### src/rtl/regfile_wb_arbiter.sv
`default_nettype none
// +----------------------------------------------------------------------------+
// | Module   : regfile_wb_arbiter                                              |
// | Purpose  : Shares the register-file write port between the ALU (req0) and |
// |            load (req1) writeback paths. Each path has a one-entry holding  |
// |            slot. An age-aware round-robin arbiter drains the slots into    |
// |            registered write-port outputs. A pending-write mask is exported |
// |            for read-after-write hazard stalls.                             |
// | Options  : `define REGFILE_WB_ARB_STATS_EN adds conflict_cnt and           |
// |            zero_drop_cnt statistics outputs.                               |
// | Revision : 1.0  initial release                                            |
// +----------------------------------------------------------------------------+
module regfile_wb_arbiter #(
  parameter int DATA_W = 32,
  parameter int ADDR_W = 5
) (
  input  logic                 clk,
  input  logic                 rst_n,
  input  logic                 req0_valid,
  input  logic [ADDR_W-1:0]    req0_reg,
  input  logic [DATA_W-1:0]    req0_data,
  output logic                 req0_ready,
  input  logic                 req1_valid,
  input  logic [ADDR_W-1:0]    req1_reg,
  input  logic [DATA_W-1:0]    req1_data,
  output logic                 req1_ready,
  output logic                 rf_reg_write,
  output logic                 rf_reg_dst,
  output logic [ADDR_W-1:0]    rf_write_reg,
  output logic [DATA_W-1:0]    rf_write_data,
  output logic [2**ADDR_W-1:0] pending_mask
`ifdef REGFILE_WB_ARB_STATS_EN
  ,
  output logic [15:0]          conflict_cnt,
  output logic [7:0]           zero_drop_cnt
`endif
);

  localparam logic [ADDR_W-1:0] c_ZERO_REG = '0;

  // Holding slots
  logic              slot0_valid_q, slot0_valid_d;
  logic [ADDR_W-1:0] slot0_reg_q,   slot0_reg_d;
  logic [DATA_W-1:0] slot0_data_q,  slot0_data_d;
  logic              slot1_valid_q, slot1_valid_d;
  logic [ADDR_W-1:0] slot1_reg_q,   slot1_reg_d;
  logic [DATA_W-1:0] slot1_data_q,  slot1_data_d;

  // Set when slot1 holds the older entry of two occupants
  logic              age1_older_q,  age1_older_d;
  // Round-robin pointer: requester preferred on the next contended grant
  logic              rr_ptr_q,      rr_ptr_d;

  // Registered write port
  logic              wr_q,          wr_d;
  logic [ADDR_W-1:0] wreg_q,        wreg_d;
  logic [DATA_W-1:0] wdata_q,       wdata_d;

  // Combinational arbitration and handshake terms
  logic w_both;
  logic w_same_reg;
  logic w_grant0;
  logic w_grant1;
  logic w_rr_toggle;
  logic w_xfer0;
  logic w_xfer1;
  logic w_cap0;
  logic w_cap1;
  logic w_drop0;
  logic w_drop1;
  logic w_stay0;
  logic w_stay1;

  // Arbitration over the currently occupied slots (registered state only)
  always_comb begin
    w_grant0    = 1'b0;
    w_grant1    = 1'b0;
    w_rr_toggle = 1'b0;
    w_both      = slot0_valid_q && slot1_valid_q;
    w_same_reg  = (slot0_reg_q == slot1_reg_q);
    if (w_both) begin
      if (w_same_reg) begin
        // Same destination: commit in capture order
        w_grant1 = age1_older_q;
        w_grant0 = !age1_older_q;
      end else begin
        w_grant1    = rr_ptr_q;
        w_grant0    = !rr_ptr_q;
        w_rr_toggle = 1'b1;
      end
    end else begin
      w_grant0 = slot0_valid_q;
      w_grant1 = slot1_valid_q;
    end
  end

  // Ready depends only on registered state, never on valid
  assign req0_ready = !slot0_valid_q || w_grant0;
  assign req1_ready = !slot1_valid_q || w_grant1;

  // Transfer classification: $zero writes are accepted but discarded
  assign w_xfer0 = req0_valid && req0_ready;
  assign w_xfer1 = req1_valid && req1_ready;
  assign w_cap0  = w_xfer0 && (req0_reg != c_ZERO_REG);
  assign w_cap1  = w_xfer1 && (req1_reg != c_ZERO_REG);
  assign w_drop0 = w_xfer0 && (req0_reg == c_ZERO_REG);
  assign w_drop1 = w_xfer1 && (req1_reg == c_ZERO_REG);

  // An old entry survives the edge when it is held and not granted
  assign w_stay0 = slot0_valid_q && !w_grant0;
  assign w_stay1 = slot1_valid_q && !w_grant1;

  // Slot next-state: capture wins over grant so refill-and-drain has no bubble
  always_comb begin
    slot0_valid_d = slot0_valid_q;
    slot0_reg_d   = slot0_reg_q;
    slot0_data_d  = slot0_data_q;
    slot1_valid_d = slot1_valid_q;
    slot1_reg_d   = slot1_reg_q;
    slot1_data_d  = slot1_data_q;
    if (w_grant0) begin
      slot0_valid_d = 1'b0;
    end
    if (w_cap0) begin
      slot0_valid_d = 1'b1;
      slot0_reg_d   = req0_reg;
      slot0_data_d  = req0_data;
    end
    if (w_grant1) begin
      slot1_valid_d = 1'b0;
    end
    if (w_cap1) begin
      slot1_valid_d = 1'b1;
      slot1_reg_d   = req1_reg;
      slot1_data_d  = req1_data;
    end
  end

  // Age and round-robin next-state
  always_comb begin
    age1_older_d = age1_older_q;
    rr_ptr_d     = rr_ptr_q;
    // slot1 is older only if slot0 alone is refilled while slot1 keeps its
    // entry; a simultaneous capture makes slot0 the older one
    if (w_cap0 || w_cap1) begin
      age1_older_d = w_cap0 && !w_cap1 && w_stay1;
    end
    if (w_rr_toggle) begin
      rr_ptr_d = !rr_ptr_q;
    end
  end

  // Write-port next-state: strobe on grant, hold index/data otherwise
  always_comb begin
    wr_d    = 1'b0;
    wreg_d  = wreg_q;
    wdata_d = wdata_q;
    if (w_grant0) begin
      wr_d    = 1'b1;
      wreg_d  = slot0_reg_q;
      wdata_d = slot0_data_q;
    end else if (w_grant1) begin
      wr_d    = 1'b1;
      wreg_d  = slot1_reg_q;
      wdata_d = slot1_data_q;
    end
  end

  // State registers with asynchronous clear
  always_ff @(posedge clk or negedge rst_n) begin
    if (!rst_n) begin
      slot0_valid_q <= 1'b0;
      slot0_reg_q   <= '0;
      slot0_data_q  <= '0;
      slot1_valid_q <= 1'b0;
      slot1_reg_q   <= '0;
      slot1_data_q  <= '0;
      age1_older_q  <= 1'b0;
      rr_ptr_q      <= 1'b0;
      wr_q          <= 1'b0;
      wreg_q        <= '0;
      wdata_q       <= '0;
    end else begin
      slot0_valid_q <= slot0_valid_d;
      slot0_reg_q   <= slot0_reg_d;
      slot0_data_q  <= slot0_data_d;
      slot1_valid_q <= slot1_valid_d;
      slot1_reg_q   <= slot1_reg_d;
      slot1_data_q  <= slot1_data_d;
      age1_older_q  <= age1_older_d;
      rr_ptr_q      <= rr_ptr_d;
      wr_q          <= wr_d;
      wreg_q        <= wreg_d;
      wdata_q       <= wdata_d;
    end
  end

  assign rf_reg_write  = wr_q;
  assign rf_reg_dst    = 1'b1;
  assign rf_write_reg  = wreg_q;
  assign rf_write_data = wdata_q;

  // Pending-write mask: held slots plus the write being driven; $zero never pends
  always_comb begin
    pending_mask = '0;
    if (slot0_valid_q) begin
      pending_mask[slot0_reg_q] = 1'b1;
    end
    if (slot1_valid_q) begin
      pending_mask[slot1_reg_q] = 1'b1;
    end
    if (wr_q) begin
      pending_mask[wreg_q] = 1'b1;
    end
    pending_mask[0] = 1'b0;
  end

`ifdef REGFILE_WB_ARB_STATS_EN
  logic [15:0] conflict_cnt_q,  conflict_cnt_d;
  logic [7:0]  zero_drop_cnt_q, zero_drop_cnt_d;
  logic [8:0]  w_drop_sum;

  // Saturating statistics counters
  always_comb begin
    conflict_cnt_d = conflict_cnt_q;
    if (w_both && (conflict_cnt_q != 16'hFFFF)) begin
      conflict_cnt_d = conflict_cnt_q + 16'd1;
    end
    w_drop_sum = {1'b0, zero_drop_cnt_q} + {8'd0, w_drop0} + {8'd0, w_drop1};
    zero_drop_cnt_d = (w_drop_sum > 9'd255) ? 8'hFF : w_drop_sum[7:0];
  end

  // Statistics registers
  always_ff @(posedge clk or negedge rst_n) begin
    if (!rst_n) begin
      conflict_cnt_q  <= '0;
      zero_drop_cnt_q <= '0;
    end else begin
      conflict_cnt_q  <= conflict_cnt_d;
      zero_drop_cnt_q <= zero_drop_cnt_d;
    end
  end

  assign conflict_cnt  = conflict_cnt_q;
  assign zero_drop_cnt = zero_drop_cnt_q;
`endif

endmodule
`default_nettype wire
### config.mk
export PLATFORM = asap7
export DESIGN_NAME = regfile_wb_arbiter
export DESIGN_NICKNAME = d
export VERILOG_FILES = /design/src/rtl/regfile_wb_arbiter.sv
export SDC_FILE = /design/constraint.sdc
export NUM_CORES = 1
export LEC_CHECK = 0
export ABC_AREA = 1
export BUFFER_PORTS_ARGS = -buffer_cell BUFx2_ASAP7_75t_R
export CELL_PAD_IN_SITES_DETAIL_PLACEMENT = 1
export CELL_PAD_IN_SITES_GLOBAL_PLACEMENT = 1
export CORE_ASPECT_RATIO = 0.6
export CORE_MARGIN = 1.2
export CORE_UTILIZATION = 41
export CORNER = BC
export DETAILED_ROUTE_END_ITERATION = 12
export GPL_TIMING_DRIVEN = 0
export PLACE_DENSITY = 0.83
export RECOVER_POWER = 25
export REMOVE_ABC_BUFFERS = 1
export SKIP_CTS_REPAIR_TIMING = 1
export SLEW_MARGIN = 10
export SYNTH_ARGS = -nofsm -noshare
export SYNTH_HDL_FRONTEND = slang
export SYNTH_SLANG_ARGS = --single-unit
### constraint.sdc
# times in ps, capacitances in fF
create_clock -name clk -period 205 [get_ports clk]
set_input_delay 20.5 -clock clk [delete_from_list [all_inputs] [get_ports clk]]
set_output_delay 20.5 -clock clk [all_outputs]
set_load 1 [all_outputs]
Yosys cells after proc, flatten, opt, wreduce, memory -nomap -nowiden
Index checks and enable logic that the tools add are counted.
{ "word_totals": {"ramBits": 0, "latchBits": 0, "mem_bits_ro": 0, "out_inout_bits": 73, "reg_bits": 116, "wordCells": 70, "n_memories": 0} }
{ "op_classes": {"muxes": 25, "order_cmp": 6, "bitwise_logic": 2, "div_mod_pow": 0, "shift": 0, "reduce_logical": 25, "add_sub_neg": 0, "multipliers": 0, "eq_ne": 1} }
{ "op_table": {"columns": ["cell", "n"], "rows": [
  ["32-bit two-way mux", 5],
  ["32-bit bitwise OR", 2],
  ["5-bit by 6-bit less-than comparator with 1-bit output (second input constant)", 3],
  ["1-bit demux with 5-bit select", 3],
  ["5-bit by 1-bit greater-or-equal comparator with 1-bit output (second input constant)", 3],
  ["1-bit two-way mux", 15],
  ["1-bit logical AND", 11],
  ["5-bit two-way mux", 2],
  ["5-bit nonzero test", 2],
  ["1-bit zero test", 6],
  ["2-bit nonzero test", 3],
  ["5-bit equality test", 1],
  ["1-bit logical OR", 3]
]} }

Depth between registers and ports, before layout
Gate-level depths: netlist of the first run.
{ "depth": {"word_depth": 9, "ltp_mapped": 11, "mapped_depth_nobuf": 8} }

Worst setup path after synthesis of the first run
No wires, ideal clock.
{ "synth_path": {"kind": "register to register", "from": "register slot0_reg_q[2]", "to": "register slot0_reg_q[0]", "stages_incl_launch_ff": 12, "n_path_buf": 3, "arrival_time_ps": 205.0, "slack_ps": -15.4, "cell_sequence": "DFFASRHQNx1 -> BUFx2 -> XOR2x1 -> NOR2x2 -> INVx1 -> OAI21x1 -> AOI21x1 -> NOR2x1 -> BUFx3 -> BUFx6f -> NAND2x1 -> OAI21x1"} }
{ "synth_between": {"elab_chain_len": 6} }
{ "synth_rtl": {"columns": ["item", "line_no", "rtl"], "rows": [
  ["from (decl)", "43", "logic [ADDR_W-1:0] slot0_reg_q, slot0_reg_d;"],
  ["from (signal assigned)", "185", "slot0_reg_q <= slot0_reg_d;"],
  ["5-bit equality test", "80", "w_same_reg = (slot0_reg_q == slot1_reg_q);"],
  ["1-bit two-way mux", "82", "if (w_same_reg) begin"],
  ["1-bit two-way mux", "81", "if (w_both) begin"],
  ["1-bit logical OR", "98", "assign req0_ready = !slot0_valid_q || w_grant0;"],
  ["1-bit logical AND", "102", "assign w_xfer0 = req0_valid && req0_ready;"],
  ["1-bit logical AND", "104", "assign w_cap0 = w_xfer0 && (req0_reg != c_ZERO_REG);"]
]} }
Every way passes these cells.
A chain may end at the register's enable or synchronous reset.

Worst setup path in the final report of the first run
{ "layout_path": {"from": "register slot1_reg_q[1]", "to": "output req0_ready"} }
{ "layout_between": {"elab_chain_len": 4} }
{ "layout_rtl": {"columns": ["item", "line_no", "rtl"], "rows": [
  ["from (decl)", "46", "logic [ADDR_W-1:0] slot1_reg_q, slot1_reg_d;"],
  ["from (signal assigned)", "188", "slot1_reg_q <= slot1_reg_d;"],
  ["5-bit equality test", "80", null],
  ["1-bit two-way mux", "82", null],
  ["1-bit two-way mux", "81", null],
  ["1-bit logical OR", "98", null],
  ["to (decl)", "22", "output logic req0_ready,"]
]} }
Every way passes these cells.

==> results of run 1 <==
[power by group through the flow]
stage          Sequential [W]  Clock, W  Combinational [W]
6_report              0.00148   0.00110            0.00305
3_3_place_gp          0.00153         0            0.00200
3_5_place_dp          0.00151         0            0.00203
5_1_grt               0.00149   0.00113            0.00315
2_1_floorplan         0.00149         0            0.00151
4_1_cts               0.00149   0.00109            0.00203
[per-stage QoR]
step	worst slack, ps	instance area [sq um]
2_1_floorplan	-478	103
3_3_place_gp	-659	116
3_5_place_dp	-137	121
4_1_cts	-141	126
5_1_grt	-68.3	165
6_report	-62.1	165
[worst register-to-register path, stage delays in order (launching register included)]
cell and delay (ps):
DFFASRHQNx1 50, XOR2x2 32, NOR3x1 20, NAND3x1 19, AOI21x1 21, NOR2x2 24
BUFx16f 24, BUFx12f 28, BUFx6f 15, NAND2x2 6, OAI21x1 6
[layer usage]
layer  track usage [%]  part of all wire (%)  vias up
M6                   0                     0        0
M1                   -                     -     3448
M3                16.5                    53      843
M7                   0                     0        -
M2                23.6                    34     5706
M4                3.13                    11      116
M5                2.12                   2.6        0
[cells in the mapped netlist]
master and number:
BUFx2 28, TIEHIx1 1, DFFASRHQNx1 116, OAI21x1 152, NAND2x1 117, NOR2x1 42, BUFx3 16, AND4x1 3
TIELOx1 1, AND3x1 33, AOI21x1 3, NOR3x1 1, BUFx6f 4, OR5x1 2, XOR2x1 4, AO221x1 9
BUFx4 2, XOR2x2 2, INVx2 1, AO32x1 9, AO21x1 23, INVx1 88, NAND3x1 39, NOR2x2 1
AND2x2 9, AO22x1 13
[worst max path at each step]
| stage | start | endpoint | slack (ps) | depth (start not counted) |
|---|---|---|---|---|
| 2_1_floorplan | slot0_valid_q$_DFFE_PN0P_ | slot1_data_q[0]$_DFFE_PN0P_ | -478 | 6 |
| 4_1_cts | slot1_reg_q[2]$_DFFE_PN0P_ | slot1_data_q[7]$_DFFE_PN0P_ | -141 | 11 |
| 5_1_grt | slot0_reg_q[1]$_DFFE_PN0P_ | req0_ready | -68 | 7 |
| 6_report | slot1_reg_q[1]$_DFFE_PN0P_ | req0_ready | -62 | 7 |
| 3_3_place_gp | slot0_valid_q$_DFFE_PN0P_ | slot1_data_q[18]$_DFFE_PN0P_ | -659 | 6 |
| 3_5_place_dp | slot1_reg_q[0]$_DFFE_PN0P_ | slot1_data_q[7]$_DFFE_PN0P_ | -137 | 11 |
[cell families (layout without fill, tap and decap cells)]
| group | after synthesis | count (layout) | synth area share [%] |
|---|---|---|---|
| buffers and inverters | 139 | 633 | 7.97 |
| XOR/XNOR | 6 | 6 | 1.00 |
| other | 2 | 118 | 0.0857 |
| AND/OR/NAND/NOR | 247 | 250 | 24.2 |
| AO/OA/AOI/OAI | 209 | 209 | 23.7 |
| flip-flops | 116 | 116 | 43.1 |
[layout make-up]
cell class | instances | area share (%)
Inverter | 89 | 2.62
Tap cell | 88 | 1.55
Sequential cell | 116 | 26.6
Clock inverter | 5 | 0.238
Tie cell | 118 | 3.13
Clock buffer | 27 | 3.14
Multi-Input combinational cell | 465 | 33.7
Timing Repair Buffer | 512 | 29.0
==> results.sh, run 1 <==
export IMPL_slew_headroom_pct=42.0
export IMPL_grt_max_degree=75
export IMPL_fill_cells=1841
export IMPL_fmax_mhz=3740
export IMPL_syn_inst=719
export IMPL_grtUsageTotal_pct=9.24
export IMPL_leakagePower_nw=95.4
export IMPL_path_cells="XOR2x2 -> NOR3x1 -> NAND3x1 -> AOI21x1 -> BUFx3 -> INVx2 -> BUFx3"
export IMPL_cp_max_fo=3
export IMPL_seq_area_frac_synth_pct=43.1
export IMPL_stdcell_count=1420
export IMPL_avgSynthCellArea_sq_um=0.142
export IMPL_vias=10113
export IMPL_cp_slowest_cell="DFFASRHQNx1"
export IMPL_post_dp_hpwl_mm=1.86
export IMPL_cp_end_kind="output pin"
export IMPL_vdd_ir_drop_max_mv=10.1
export IMPL_grt_overflow_total=0
export IMPL_violations="setup timing"
export IMPL_ctsLongestPathBuffers=2
export IMPL_power_frac_seq_pct=26.2
export IMPL_min_from="req0_data[30]"
export IMPL_rr_worst_depth=10
export IMPL_numCtsBuffers=17
export IMPL_m3WireLength_mm=2.11
export IMPL_placed_cells=1037
export IMPL_sw_frac_of_total_pct=40.2
export IMPL_utilization_pct=68.5
export IMPL_max_stage_delay_ps=50
export IMPL_route_m4_wl_um=449
export IMPL_diodes=0
export IMPL_post_route_period_util_pct=130
export IMPL_register_area_sq_um=44.0
export IMPL_clock_tree_root_cell="BUFx4"
export IMPL_cp_arrival_ps=247
export IMPL_yosysWarnings=1
export IMPL_layout_drive_gt1_share_pct=49.4
export IMPL_fin_skew_ps=5.17
export IMPL_worstSetupPathType="flop to output pin"
export IMPL_start_util_pct=42.3
export IMPL_nets=1397
export IMPL_synth_top_area_share_pct=43.1
export IMPL_wirelength_mm=4.01
export IMPL_maxSlewViolCount=0
export IMPL_p_int_w=0.00337
export IMPL_worstMarginPinSlew_ps=186
export IMPL_regToRegStartpoint="slot1_reg_q[1]$_DFFE_PN0P_"
export IMPL_r2r_setup_slack_ps=-56
export IMPL_die_h_um=14.6
export IMPL_portBuffers=148
export IMPL_r2r_end="slot0_data_q[23]$_DFFE_PN0P_"
export IMPL_power_density_nw_per_um2=34100
export IMPL_startpoint_type="flop"
export IMPL_viasPerCell=7.12
export IMPL_mostFrequentLayoutCells="356 x BUFx2, 152 x OAI21x1, 117 x TIEHIx1"
export IMPL_dieArea_sq_um=333
export IMPL_cts_tree="done"
export IMPL_clk_pin_slew_worst_paths_ps=13
export IMPL_min_path_cells=6
export IMPL_ys_top_cells_by_area="DFFASRHQNx1 43%, OAI21x1 17%, NAND2x1 10%"
export IMPL_hold_slack_ps=6.11
export IMPL_final_setup_worst_slack_ps=-62.1
export IMPL_final_common_cell="BUFx2"
export IMPL_crit_top_cell="BUFx3"
export IMPL_clk_latency_ps=64
export IMPL_path_delay_family="flip-flops"
export IMPL_drt_iter0_markers=238
export IMPL_m2Wirelength_mm=1.35
export IMPL_hold_viol_final=0
export IMPL_min_period_ps=267
export IMPL_htreeDepth=4
export IMPL_p_clk_share_pct=19.6
export IMPL_ioPinCount=151
export IMPL_wl_per_cell_um=2.82
export IMPL_status="finished, violations left"
export IMPL_yosys_area_top_type="DFFASRHQNx1"
export IMPL_row_count=44
export IMPL_setup_violations=146
export IMPL_die_width_um=22.8
export IMPL_core_area_sq_um=241
export IMPL_whs_endpoint="slot0_data_q[30]$_DFFE_PN0P_"
export IMPL_ant_nets=0
export IMPL_grt_pass1_vias=7321
export IMPL_hold_class="input port to flop"
export IMPL_ys_ff_latch=116
export IMPL_rsz0062_at_grt="yes"
export IMPL_cp_num_buf_inv=3
export IMPL_cts_sinks=116
export IMPL_crit_required_ps=185
export IMPL_synth_distinct_cells=26
export IMPL_place_congestion=0.585
export IMPL_drc_errors=0
export IMPL_power_frac_comb_pct=54.2
export IMPL_firstDrtPassIters=4
export IMPL_multi_input_area_sq_um=55.6
export IMPL_finalSetupTns_ps=-5445
export IMPL_synth_area_sq_um=102
export IMPL_maxCapViolCount=0
export IMPL_syn_to_final_growth_pct=61.8
export IMPL_total_power_w=0.00563
export IMPL_grt_pass1_wl_mm=3.87
export IMPL_p_sw_w=0.00226
(Power assumes the default switching activity.)
==> inputs of run 2 (changes only) <==
--- a/config.mk
+++ b/config.mk
@@ -11,11 +11,11 @@
 export CELL_PAD_IN_SITES_GLOBAL_PLACEMENT = 1
 export CORE_ASPECT_RATIO = 0.6
 export CORE_MARGIN = 1.2
-export CORE_UTILIZATION = 41
+export CORE_UTILIZATION = 45
 export CORNER = BC
 export DETAILED_ROUTE_END_ITERATION = 12
 export GPL_TIMING_DRIVEN = 0
-export PLACE_DENSITY = 0.83
+export PLACE_DENSITY = 0.86
 export RECOVER_POWER = 25
 export REMOVE_ABC_BUFFERS = 1
 export SKIP_CTS_REPAIR_TIMING = 1
==> constraint.sdc (replaced) <==
# times in ps, capacitances in fF
create_clock -name clk -period 260 [get_ports clk]
set_input_delay 26 -clock clk [delete_from_list [all_inputs] [get_ports clk]]
set_output_delay 26 -clock clk [all_outputs]
set_load 1 [all_outputs]
==> run 2 against run 1 <==
  * The flow still finishes with violations (setup timing)
  * Clock skew increased by 0.11 ps
  * Cell count fell by 3.7%
  * Count of clock-buffer cells in the layout shrank 5
  * Core utilization increased by 1.8 points
  * Die area decreased by 7.7%
==> results.sh, run 2 (synthesis gave the netlist of run 1 again) <==
export IMPL_status="finished, violations left"
export IMPL_violations="setup timing"
export IMPL_clk_latency_ps=64
export IMPL_wirelength_mm=3.69
export IMPL_ctsLongestPathBuffers=2
export IMPL_wl_per_cell_um=2.70
export IMPL_hold_viol_final=0
export IMPL_cts_tree="done"
export IMPL_ioPinCount=151
export IMPL_placed_cells=1033
export IMPL_slew_headroom_pct=34.3
export IMPL_place_area_sq_um=121
export IMPL_syn_to_final_growth_pct=51.3
export IMPL_die_width_um=21.8
export IMPL_grt_overflow_total=0
export IMPL_maxCapViolCount=0
export IMPL_leakagePower_nw=84.9
export IMPL_row_count=42
export IMPL_drc_errors=0
export IMPL_hold_class="input port to flop"
export IMPL_post_route_period_util_pct=109
export IMPL_mostFrequentLayoutCells="367 x BUFx2, 152 x OAI21x1, 117 x TIEHIx1"
export IMPL_cts_sinks=116
export IMPL_fin_skew_ps=5.28
export IMPL_startpoint_type="flop"
export IMPL_vias=9728
export IMPL_min_period_ps=284
export IMPL_total_power_w=0.00408
export IMPL_viasPerCell=7.12
export IMPL_power_density_nw_per_um2=26500
export IMPL_cp_arrival_ps=330
export IMPL_cp_end_kind="flop"
export IMPL_register_area_sq_um=44.0
export IMPL_worstMarginPinSlew_ps=210
export IMPL_diodes=0
export IMPL_ant_nets=0
export IMPL_dieArea_sq_um=307
export IMPL_firstDrtPassIters=4
export IMPL_worstSetupPathType="flop to flop"
export IMPL_post_dp_hpwl_mm=1.86
export IMPL_clk_pin_slew_worst_paths_ps=14
export IMPL_multi_input_area_sq_um=52.6
export IMPL_stdcell_count=1367
export IMPL_fmax_mhz=3530
export IMPL_drt_iter0_markers=182
export IMPL_htreeDepth=4
export IMPL_rsz0062_at_grt="yes"
export IMPL_maxSlewViolCount=0
export IMPL_utilization_pct=70.2
export IMPL_vdd_ir_drop_max_mv=10.1
export IMPL_nets=1348
export IMPL_start_util_pct=46.4
export IMPL_grt_pass1_wl_mm=3.93
export IMPL_numCtsBuffers=17
export IMPL_crit_required_ps=307
export IMPL_final_common_cell="BUFx2"
export IMPL_grt_pass1_vias=7343
export IMPL_place_congestion=0.565
export IMPL_final_setup_worst_slack_ps=-23.7
export IMPL_fin_area_sq_um=154
export IMPL_die_h_um=14.1
export IMPL_place_ws_ps=-71.2
export IMPL_setup_violations=49
export IMPL_grtUsageTotal_pct=10.2
export IMPL_portBuffers=148
export IMPL_layout_drive_gt1_share_pct=43.8
export IMPL_cp_max_fo=7
export IMPL_clock_tree_root_cell="BUFx4"
export IMPL_fill_cells=1735
export IMPL_core_area_sq_um=220
export IMPL_grt_max_degree=75
-- run 2: worst paths after layout --
path                                              from  slack [ps]  cells past startpoint                            end
min reg2reg                slot0_data_q[1]$_DFFE_PN0P_          38                      1    slot0_data_q[1]$_DFFE_PN0P_
min                                        req1_reg[0]           2                      5     slot1_reg_q[0]$_DFFE_PN0P_
min in group asynchronous                        rst_n          30                      5  rf_write_data[25]$_DFFE_PN0P_
max in group asynchronous                        rst_n         120                      6  rf_write_data[12]$_DFFE_PN0P_
max                         slot1_reg_q[1]$_DFFE_PN0P_         -24                     12    slot1_data_q[0]$_DFFE_PN0P_
max reg2reg                 slot1_reg_q[1]$_DFFE_PN0P_         -24                     12    slot1_data_q[0]$_DFFE_PN0P_
-- run 2: layer usage --
layer  vias up  global-route usage (%)  routed length, um
M5           0                    2.63                145
M1        3347                       -                  -
M6           0                       0                  0
M3         842                    19.1               1870
M7           -                       0                  0
M4         153                    4.05                420
M2        5386                    24.2               1260
-- run 2: worst max-delay path: stages (launching register included) --
cell,delay [ps]
DFFASRHQNx1,58
XOR2x2,38
NOR2x1,10
NAND2x1,17
OAI21x1,9
AOI21x1,18
BUFx12,23
BUFx6f,13
NOR2x2,11
BUFx16f,22
BUFx12f,16
BUFx12f,14
OAI21x1,11
-- run 2: stage by stage --
stage	hold slack, ps	setup TNS, ps
floorplan	9.10	-32023
global placement	37.8	-48271
detailed placement	38.1	-3720
CTS	-27.8	-6289
global route	-0.500	-1051
finish	1.77	-660
-- run 2: final cells by class --
class / count / area share [%]
timing repair buffer: 465 / 26.5
inverter: 89 / 2.68
multi-input combinational: 463 / 34.1
clock buffer: 22 / 2.82
tie: 118 / 3.34
sequential: 116 / 28.5
clock inverter: 10 / 0.548
tap: 84 / 1.59
-- run 2: report_power, final --
group          leakage, nW  switching (W)  internal, W
clock                 4.74       0.000321     0.000488
sequential            13.3       0.000201     0.000962
combinational         66.8        0.00117     0.000938
